### src/rtl/filter_capture_if.sv
// Bundle of the filter_capture data, control and readout signals.
// The slave side is the capture block; the master side is its driver.
interface filter_capture_if #(
  parameter int N_CH   = 21,
  parameter int DATA_W = 16,
  parameter int DEPTH  = 64
);
  localparam int SW = (N_CH > 1) ? $clog2(N_CH) : 1;
  localparam int AW = $clog2(DEPTH);

  logic [N_CH*DATA_W-1:0] ch_data;
  logic [SW-1:0]          ch_sel;
  logic [DATA_W-1:0]      threshold;
  logic                   arm;
  logic                   busy;
  logic                   done;
  logic                   rd_en;
  logic [DATA_W-1:0]      rd_data;
  logic                   rd_valid;
  logic                   rd_last;
  logic [DATA_W-1:0]      peak_value;
  logic [AW-1:0]          peak_index;
  logic                   forced;

  modport slave (
    input  ch_data, ch_sel, threshold, arm, rd_en,
    output busy, done, rd_data, rd_valid, rd_last, peak_value, peak_index, forced
  );

  modport master (
    output ch_data, ch_sel, threshold, arm, rd_en,
    input  busy, done, rd_data, rd_valid, rd_last, peak_value, peak_index, forced
  );
endinterface

### src/rtl/filter_capture.sv
// Triggered capture of one filter channel into a DEPTH-sample ring buffer,
// with pre-trigger history, peak measurement and a handshake readout.
// Optional feature: define FILTER_CAPTURE_TIMEOUT_EN to force a trigger
// after TIMEOUT cycles in WAIT_TRIG (reported on forced).
module filter_capture #(
  parameter int N_CH     = 21,
  parameter int DATA_W   = 16,
  parameter int DEPTH    = 64,
  parameter int PRE_TRIG = 8,
  parameter int TIMEOUT  = 65535
) (
  input  logic         clk,
  input  logic         reset,
  filter_capture_if.slave bus
);
  localparam int SW = (N_CH > 1) ? $clog2(N_CH) : 1;
  localparam int AW = $clog2(DEPTH);
  localparam int CW = AW + 1;

  typedef enum logic [2:0] {IDLE, PREFILL, WAIT_TRIG, POST, READY, READ} state_t;

  state_t            state_q, state_d;
  logic [SW-1:0]     sel_q, sel_d;
  logic [DATA_W-1:0] thr_q, thr_d;
  logic [DATA_W-1:0] s0_q, s0_d, s1_q, s1_d;
  logic [CW-1:0]     wr_cnt_q, wr_cnt_d;
  logic [AW-1:0]     wr_ptr_q, wr_ptr_d;
  logic [AW-1:0]     rd_ptr_q, rd_ptr_d;
  logic [AW-1:0]     rd_cnt_q, rd_cnt_d;
  logic [DATA_W-1:0] peak_q, peak_d;
  logic [AW-1:0]     pidx_q, pidx_d;
  logic              busy_q, busy_d, done_q, done_d;
  logic              rd_valid_q, rd_valid_d, rd_last_q, rd_last_d;
  logic              we, rd_fire, crossing, fire;
  logic [DATA_W-1:0] mem [DEPTH];
  logic [DATA_W-1:0] ram_q;
`ifdef FILTER_CAPTURE_TIMEOUT_EN
  localparam int TW = $clog2(TIMEOUT + 1);
  logic [TW-1:0]     to_cnt_q, to_cnt_d;
  logic              forced_q, forced_d;
`endif

  assign crossing = ($signed(s0_q) > $signed(thr_q)) && ($signed(s1_q) <= $signed(thr_q));

  // Next-state, capture control, peak tracking and readout pointer.
  always_comb begin
    state_d    = state_q;
    sel_d      = sel_q;
    thr_d      = thr_q;
    wr_cnt_d   = wr_cnt_q;
    wr_ptr_d   = wr_ptr_q;
    rd_ptr_d   = rd_ptr_q;
    rd_cnt_d   = rd_cnt_q;
    peak_d     = peak_q;
    pidx_d     = pidx_q;
    rd_valid_d = 1'b0;
    rd_last_d  = 1'b0;
    we         = 1'b0;
    rd_fire    = 1'b0;
    fire       = crossing;
`ifdef FILTER_CAPTURE_TIMEOUT_EN
    to_cnt_d   = to_cnt_q;
    forced_d   = forced_q;
    fire       = crossing || (to_cnt_q == TW'(TIMEOUT - 1));
`endif
    case (state_q)
      IDLE: if (bus.arm) begin
        sel_d    = (int'(bus.ch_sel) < N_CH) ? bus.ch_sel : '0;
        thr_d    = bus.threshold;
        wr_cnt_d = '0;
        peak_d   = '0;
        pidx_d   = '0;
`ifdef FILTER_CAPTURE_TIMEOUT_EN
        forced_d = 1'b0;
`endif
        state_d  = PREFILL;
      end
      PREFILL: begin
        we       = 1'b1;
        wr_cnt_d = wr_cnt_q + 1'b1;
        if (wr_cnt_q == CW'(PRE_TRIG - 1)) begin
          state_d = WAIT_TRIG;
`ifdef FILTER_CAPTURE_TIMEOUT_EN
          to_cnt_d = '0;
`endif
        end
      end
      WAIT_TRIG: begin
        we = 1'b1;
`ifdef FILTER_CAPTURE_TIMEOUT_EN
        to_cnt_d = to_cnt_q + 1'b1;
`endif
        if (fire) begin
          // Oldest window sample sits PRE_TRIG slots behind the trigger write.
          rd_ptr_d = wr_ptr_q - AW'(PRE_TRIG);
          peak_d   = s0_q;
          pidx_d   = AW'(PRE_TRIG);
          wr_cnt_d = '0;
`ifdef FILTER_CAPTURE_TIMEOUT_EN
          forced_d = !crossing;
`endif
          state_d  = POST;
        end
      end
      POST: begin
        we       = 1'b1;
        wr_cnt_d = wr_cnt_q + 1'b1;
        // Strict compare so a tie keeps the earliest position.
        if ($signed(s0_q) > $signed(peak_q)) begin
          peak_d = s0_q;
          pidx_d = AW'(PRE_TRIG + 1) + AW'(wr_cnt_q);
        end
        if (wr_cnt_q == CW'(DEPTH - PRE_TRIG - 2)) begin
          rd_cnt_d = '0;
          state_d  = READY;
        end
      end
      READY, READ: if (bus.rd_en) begin
        rd_fire    = 1'b1;
        rd_valid_d = 1'b1;
        rd_ptr_d   = rd_ptr_q + 1'b1;
        rd_cnt_d   = rd_cnt_q + 1'b1;
        state_d    = READ;
        if (rd_cnt_q == AW'(DEPTH - 1)) begin
          rd_last_d = 1'b1;
          state_d   = IDLE;
        end
      end
      default: state_d = IDLE;
    endcase
    if (we) wr_ptr_d = wr_ptr_q + 1'b1;
    // The channel latched by this cycle's arm is already used for s0.
    s0_d   = bus.ch_data[sel_d*DATA_W +: DATA_W];
    s1_d   = s0_q;
    busy_d = (state_q != IDLE);
    done_d = (state_q == READY) || (state_q == READ);
  end

  // State and datapath registers with synchronous reset.
  always_ff @(posedge clk) begin
    if (reset) begin
      state_q    <= IDLE;
      sel_q      <= '0;
      thr_q      <= '0;
      s0_q       <= '0;
      s1_q       <= '0;
      wr_cnt_q   <= '0;
      wr_ptr_q   <= '0;
      rd_ptr_q   <= '0;
      rd_cnt_q   <= '0;
      peak_q     <= '0;
      pidx_q     <= '0;
      busy_q     <= 1'b0;
      done_q     <= 1'b0;
      rd_valid_q <= 1'b0;
      rd_last_q  <= 1'b0;
`ifdef FILTER_CAPTURE_TIMEOUT_EN
      to_cnt_q   <= '0;
      forced_q   <= 1'b0;
`endif
    end else begin
      state_q    <= state_d;
      sel_q      <= sel_d;
      thr_q      <= thr_d;
      s0_q       <= s0_d;
      s1_q       <= s1_d;
      wr_cnt_q   <= wr_cnt_d;
      wr_ptr_q   <= wr_ptr_d;
      rd_ptr_q   <= rd_ptr_d;
      rd_cnt_q   <= rd_cnt_d;
      peak_q     <= peak_d;
      pidx_q     <= pidx_d;
      busy_q     <= busy_d;
      done_q     <= done_d;
      rd_valid_q <= rd_valid_d;
      rd_last_q  <= rd_last_d;
`ifdef FILTER_CAPTURE_TIMEOUT_EN
      to_cnt_q   <= to_cnt_d;
      forced_q   <= forced_d;
`endif
    end
  end

  // Ring buffer: one write port, one registered read port, no reset.
  always_ff @(posedge clk) begin
    if (we) mem[wr_ptr_q] <= s0_q;
    if (rd_fire) ram_q <= mem[rd_ptr_q];
  end

  assign bus.busy       = busy_q;
  assign bus.done       = done_q;
  assign bus.rd_valid   = rd_valid_q;
  assign bus.rd_last    = rd_last_q;
  assign bus.rd_data    = rd_valid_q ? ram_q : '0;
  assign bus.peak_value = peak_q;
  assign bus.peak_index = pidx_q;
`ifdef FILTER_CAPTURE_TIMEOUT_EN
  assign bus.forced     = forced_q;
`else
  // No timeout logic: forced folds to constant 0 (TIMEOUT is never negative).
  assign bus.forced     = (TIMEOUT < 0);
`endif
endmodule
### src/flat_wrapper.sv
// flat-port wrapper written by rule: the top's interface ports become plain ports
module filter_capture_flat 
#(
  parameter int N_CH     = 21,
  parameter int DATA_W   = 16,
  parameter int DEPTH    = 64,
  parameter int PRE_TRIG = 8,
  parameter int TIMEOUT  = 65535
)
  (clk, reset, bus_ch_data, bus_ch_sel, bus_threshold, bus_arm, bus_rd_en, bus_busy, bus_done, bus_rd_data, bus_rd_valid, bus_rd_last, bus_peak_value, bus_peak_index, bus_forced);
  filter_capture_if #(.N_CH(N_CH), .DATA_W(DATA_W), .DEPTH(DEPTH)) bus_i ();
  input  logic clk;
  input  logic reset;
  input wire logic [$bits(bus_i.ch_data)-1:0] bus_ch_data;
  input wire logic [$bits(bus_i.ch_sel)-1:0] bus_ch_sel;
  input wire logic [$bits(bus_i.threshold)-1:0] bus_threshold;
  input wire logic [$bits(bus_i.arm)-1:0] bus_arm;
  input wire logic [$bits(bus_i.rd_en)-1:0] bus_rd_en;
  output wire logic [$bits(bus_i.busy)-1:0] bus_busy;
  output wire logic [$bits(bus_i.done)-1:0] bus_done;
  output wire logic [$bits(bus_i.rd_data)-1:0] bus_rd_data;
  output wire logic [$bits(bus_i.rd_valid)-1:0] bus_rd_valid;
  output wire logic [$bits(bus_i.rd_last)-1:0] bus_rd_last;
  output wire logic [$bits(bus_i.peak_value)-1:0] bus_peak_value;
  output wire logic [$bits(bus_i.peak_index)-1:0] bus_peak_index;
  output wire logic [$bits(bus_i.forced)-1:0] bus_forced;
  assign bus_i.ch_data = bus_ch_data;
  assign bus_i.ch_sel = bus_ch_sel;
  assign bus_i.threshold = bus_threshold;
  assign bus_i.arm = bus_arm;
  assign bus_i.rd_en = bus_rd_en;
  assign bus_busy = bus_i.busy;
  assign bus_done = bus_i.done;
  assign bus_rd_data = bus_i.rd_data;
  assign bus_rd_valid = bus_i.rd_valid;
  assign bus_rd_last = bus_i.rd_last;
  assign bus_peak_value = bus_i.peak_value;
  assign bus_peak_index = bus_i.peak_index;
  assign bus_forced = bus_i.forced;
  filter_capture #(.N_CH(N_CH), .DATA_W(DATA_W), .DEPTH(DEPTH), .PRE_TRIG(PRE_TRIG), .TIMEOUT(TIMEOUT)) u_core (.clk(clk), .reset(reset), .bus(bus_i));
endmodule
### config.mk
export PLATFORM = asap7
export DESIGN_NAME = filter_capture_flat
export DESIGN_NICKNAME = d
export VERILOG_FILES = /design/src/rtl/filter_capture_if.sv /design/src/rtl/filter_capture.sv /design/src/flat_wrapper.sv
export SDC_FILE = /design/constraint.sdc
export NUM_CORES = 2
export LEC_CHECK = 0
export BUFFER_PORTS_ARGS = -buffer_cell BUFx3_ASAP7_75t_R
export CAP_MARGIN = 5
export CORE_MARGIN = 1.2
export CORE_UTILIZATION = 30
export CORNER = WC
export DETAILED_ROUTE_END_ITERATION = 6
export GPL_ROUTABILITY_DRIVEN = 0
export PLACE_DENSITY = 0.55
export SLEW_MARGIN = 10
export SYNTH_ARGS = -nofsm -noshare
export SYNTH_HDL_FRONTEND = slang
export SYNTH_SLANG_ARGS = --single-unit
### constraint.sdc
# times in ps, capacitances in fF
create_clock -name clk -period 652 [get_ports clk]
set_input_delay 97.8 -clock clk [delete_from_list [all_inputs] [get_ports clk]]
set_output_delay 97.8 -clock clk [all_outputs]
set_load 3 [all_outputs]
; ---- After elaboration in Yosys (flattened, before gate mapping)
; Memories as Yosys holds them, arrays and structs flattened. A register that Yosys moved wholly into a read port is not among the register bits.
; Cells that the tools add are included.
[word_totals]
reg_bits = 107
ramBits = 1024
input_bits = 361
out_inout_bits = 43
mem_count = 1
[mem_list]
columns = name, words, width, rd, rd_ports_with_merged_regs, write_ports, line
row1 = u_core.mem, 64, 16, 1, 1, 1, filter_capture.sv:35  ; logic [DATA_W-1:0] mem [DEPTH];
[op_classes]
add_sub_neg = 6
order_cmp = 4
n_eq_ne = 14
shifts = 1
n_mux = 34
bitwise_logic = 2
reduce_logical = 18
[ops]
columns = cell, count
row1 = indexed part select 336 x 10 -> 16 bit, 1
row2 = two-way mux 16 bit, 4
row3 = one-hot mux 16 bit (3 select lines), 1
row4 = two-way mux 6 bit, 7
row5 = greater-than comparator 16 bit, 2
row6 = one-hot mux 6 bit (2 select lines), 2
row7 = one-hot mux 7 bit (3 select lines), 1
row8 = adder 6 x 1 -> 6 bit (second input constant), 3
row9 = two-way mux 3 bit, 6
row10 = one-hot mux 6 bit (3 select lines), 1
row11 = less-or-equal comparator 16 bit, 1
row12 = two-way mux 5 bit, 3
row13 = one-hot mux 3 bit (5 select lines), 1
row14 = two-way mux 7 bit, 2
row15 = AND reduction 3 bit, 3
row16 = nonzero test 3 bit, 3
row17 = inequality test 2 x 1 -> 1 bit (second input constant), 4
row18 = adder 7 x 1 -> 7 bit (second input constant), 1
row19 = == test 7 x 3 -> 1 bit (second input constant), 1
row20 = == test 7 x 6 -> 1 bit (second input constant), 1
row21 = adder 4 x 6 -> 6 bit (first input constant), 1
row22 = == test 3 x 2 -> 1 bit (second input constant), 2
row23 = == test 3 bit (second input constant), 2
row24 = == test 6 bit (second input constant), 1
row25 = 15 further kinds, 25

; ---- Logic depth before layout (Yosys ltp)
[depth]
ltp_word = 5
ltp_mapped = 13
ltp_nobuf = 9

; ---- Worst setup path after synthesis
; Ideal clock, no wire load.
[synth_path]
path_type = register -> register
from = register u_core.s0_q[6]
to = register u_core.pidx_q[4], in the netlist u_core.bus.peak_index[4]
arrival_time_ps = 539.0
required_time_ps = 622.1
slack_ps = 83.1
stages_incl_launch_ff = 12
path_buffers = 2
synth_period_minus_slack_ps = 568.9
path_cell_list = DFFHQNx1 -> BUFx6f -> XOR2x2 -> OR4x1 -> OR4x1 -> OR3x1 -> AO21x1 -> OA211x2 -> OA21x2 -> BUFx6f -> OR3x1 -> OAI21x1
[synth_via]
elab_chain_len = 4
word_cells_on_any_way = 6
[synth_lines]
columns = element, line
row1 = start: declaration, filter_capture.sv:25  ; logic [DATA_W-1:0] s0_q, s0_d, s1_q, s1_d;
row2 = start signal: assignment, filter_capture.sv:145  ; s0_q <= '0;
row3 = start signal: assignment, filter_capture.sv:165  ; s0_q <= s0_d;
row4 = greater-than comparator 16 bit, filter_capture.sv:43  ; assign crossing = ($signed(s0_q) > $signed(thr_q)) && ($signed(s1_q) <= $signed(thr_q));
row5 = logical AND 1 bit, filter_capture.sv:43
row6 = inequality test 2 x 1 -> 1 bit (no source line), n/a
row7 = AND reduction 4 bit (no source line) (*), n/a
row8 = end signal: assignment, filter_capture.sv:172  ; pidx_q <= pidx_d;
row9 = end: declaration, filter_capture.sv:31  ; logic [AW-1:0] pidx_q, pidx_d;
; Every way passes the cells marked *; elsewhere a longest branch is shown, timed or not.
; A chain may end at the register's enable or synchronous reset.

==> flow_summary.toml <==
[final_layout]
num_antenna_cells = 0
drive_gt1_share_pct = 38.78
mostFrequentLayoutCells = "NAND2x1, DFFHQNx1, OA21x2, AO21x1, INVx1"
fin_nets = 7574
mostFrequentLayoutCell = "NAND2x1"
nFillCells = 13060
synthToLayoutAreaGrowth_pct = 8.354
utilization_pct = 32.68

[die]
fp.dieH_microns = 56.06
ioPinCount = 404
fp-row-count = 198
die_area_sq_um = 3143
core_area_sq_um = 2864
die_x_microns = 56.06
start_util_pct = 30.16

[cts]
clock-sinks = 1147
cts_tree = "done"
clock-root-buffer = "BUFx16f"
clkLatencyLatePin_ps = 138
cts.path.max_buffers = 3
cts_made_buffers = 69
h-tree-depth = 3
clkTransAtPathRegs_ps = 21

[synth]
synthXorXnorAreaFrac_pct = 0.7984
synthFlopType = "DFFHQNx1"
synthAdderAreaFrac_pct = 0.1215
syn_area_per_cell_sq_um = 0.1213
syn_area_sq_um = 863.8
yosys.area_share.simple_pct = 22.03
synth-compound-area-share_pct = 29.02
ys_ff_latch = 1147
ys_warn_count = 1
synth_comb_area_leader = "compound AO/OA/AOI/OAI gates"
ys_seq_area_share_pct = 38.72
syn-num-nets = 7480
synth.distinct_cells = 40
synthCells = 7119
async_reset_ff_share_pct = 0

[worst_setup_path]
crit_top_cell = "OR3x1"
critical_path_class = "reg2reg"
reg2reg_from = "u_core.rd_ptr_q[0]"
start_kind = "register"
crit_family = "simple AND/OR/NAND/NOR gates"
cp_num_buf_inv = 2
cp-end-kind = "register"
cp.required_ps = 781
path_max_fanout = 31
r2r_slack_ps = 17
rr_worst_depth = 10
r2r_end = "u_core.ram_q[15]"
cp.arrival_ps = 764
slowest_stage = "DFFHQNx3"
path_cells = "BUFx6f, BUFx3, NAND2x1, OA211x2, OR3x1, OA211x2, OR3x1, AND3x1, OR3x1, OA21x2"
max_stage_delay_ps = 102

[min_path]
worstHoldStart = "reset"
holdPathStages = 3
worst_hold_path.endpoint = "u_core.sel_q[4]"
min_path_type = "in2reg"

[timing]
finalHoldViolCount = 0
rsz0062_at_grt = "false"
relSlewSlack_pct = 16.84
fmax_ghz = 1.575
tns_ps = 0
skew_ps = 15.83
min_period_ps = 635.0
setup_viol = 0
slew_viol_final = 0
finalWorstSetupSlack_ps = 16.96
tightestPinTransition_ps = 266.1
timing.final.crit_share_pct = 97.40

[detailed_routing]
wl_m4_microns = 2038
num_vias = 65080
wl_microns = 25010
wl_per_cell_microns = 3.184
via_per_inst = 8.286
antenna_left = 0
drc = 0
drtIter0Drc = 1432
wl_m2_microns = 10390
dr_wl_m3_microns = 11960
first_pass_iters = 5

[global_route]
track_usage_pct = 9.150
grt_max_degree = 73
grt_pass1_vias = 56320
grt_overflow_total = 0
grt_pass1_wl_microns = 35760

[job]
cap_violations = 0

[pwr]
p_int_w = 0.003634
vdd_ir_drop_max_mv = 3.653
switching_share_pct = 31.76
p_switching_w = 0.001698
p_clk_share_pct = 29.6
combPwrFrac_pct = 33.5
seqPwrFrac_pct = 36.9
p_leak_nw = 13430
pwr_density_cell_nw_per_um2 = 5711

[placed_design]
io_buffers = 402
dp_hpwl_microns = 16820
post-place-ws_ps = 27.80

[run_status]
status = "finished, final reports clean"
stage by stage:
stage	instances	power [W]	cell area, sq um	hold slack [ps]
2_1_floorplan	7119	0.003440	863.8	75.28
3_3_place_gp	7724	0.003795	896.5	84.86
3_5_place_dp	7724	0.003799	896.5	83.69
4_1_cts	7853	0.005345	935.3	14.76
5_1_grt	7855	0.005487	935.9	22.58
6_report	7855	0.005345	935.9	30.53
synthesized netlist by cell type (all sizes together), types with 6 or more instances:
library cell	number	area [sq um]
AND2	152	13.30
AND3	150	13.24
AND4	10	1.021
AO21	627	54.85
AO221	6	0.8748
AO33	22	3.208
AOI21	22	2.566
AOI211	10	1.750
AOI22	10	1.458
BUF	719	53.01
DFFHQN	1147	334.5
INV	627	27.42
MAJ	8	1.050
NAND2	1171	102.6
NOR2	103	9.010
OA21	1093	111.6
OA211	554	64.62
OA222	6	1.050
OAI21	18	2.100
OAI22	23	3.353
OR2	32	2.799
OR3	522	45.66
OR4	18	1.837
XNOR2	28	4.491
XOR2	15	2.406
timing repair:
action | CTS | global route
hold endpoints to repair | 12 | 0
hold buffers | 12 | 0
resized for setup | 0 | 1
setup endpoints to repair | 0 | 1
setup buffers | 0 | 0
tightest hold or removal path, stage by stage:
cell and delay, ps:
BUFx3 25, INVx2 23, AND2x2 36
logic make-up after synthesis:
| logic type | after synthesis |
|---|---|
| AO/OA/AOI/OAI | 2410 |
| AND/OR/NAND/NOR | 2164 |
| buffers and inverters | 1346 |
| flip-flops | 1147 |
| XOR/XNOR | 43 |
| adder cells (fa/ha/maj) | 8 |
| other | 1 |
state kept, by name (all words and copies together) (netlist names), 3 cells and up:
name and cells:
u_core.ram_q 16, u_core.wr_cnt_q 7, u_core.bus.peak_value 16, u_core.thr_q 16, u_core.mem 1024, u_core.sel_q 5, u_core.rd_ptr_q 6, u_core.s1_q 16
u_core.bus.peak_index 6, u_core.state_q 3, u_core.s0_q 16, u_core.rd_cnt_q 6, u_core.wr_ptr_q 6
power groups by stage:
stage                     Sequential, W  Combinational (W)  Clock [W]
final                           0.00197            0.00179    0.00158
after global routing            0.00198            0.00187    0.00164
after CTS                       0.00197            0.00178    0.00159
after detailed placement        0.00202            0.00178          0
after global placement          0.00202            0.00177          0
after floorplan                 0.00199            0.00145          0
how the worst max path moves through the flow:
stage                  startpoint                  endpoint  slack, ps  cells after the start
3_3_place_gp   u_core.rd_ptr_q[0]          u_core.ram_q[15]         27                     10
4_1_cts           u_core.s0_q[12]        u_core.rd_ptr_q[5]         20                     10
3_5_place_dp   u_core.rd_ptr_q[0]          u_core.ram_q[15]         28                     10
2_1_floorplan      u_core.s0_q[6]  u_core.bus.peak_index[4]         83                     11
5_1_grt           u_core.s0_q[12]        u_core.rd_ptr_q[5]          1                     10
6_report       u_core.rd_ptr_q[0]          u_core.ram_q[15]         17                     10
per-layer routing:
metal | global-route usage [%] | share of wire, % | up-vias
M3 | 18.50 | 48 | 3546
M5 | 1.529 | 2.5 | 0
M1 | - | - | 24110
M6 | 0 | 0 | 0
M4 | 2.017 | 8.1 | 414
M2 | 22.40 | 42 | 37010
M7 | 0 | 0 | -
final cells by class:
cell class	instances	area, sq um	area share, %
clock buffers	105	35.41	3.784
tie cells	1	0.04374	0.004673
flip-flops and latches	1147	334.6	35.75
multi-input cells	4625	448.8	47.96
repair buffers	742	69.04	7.376
clock inverters	12	2.522	0.2695
inverters	627	28.07	2.999
well taps	596	17.38	1.857
(Power assumes the default switching activity.)
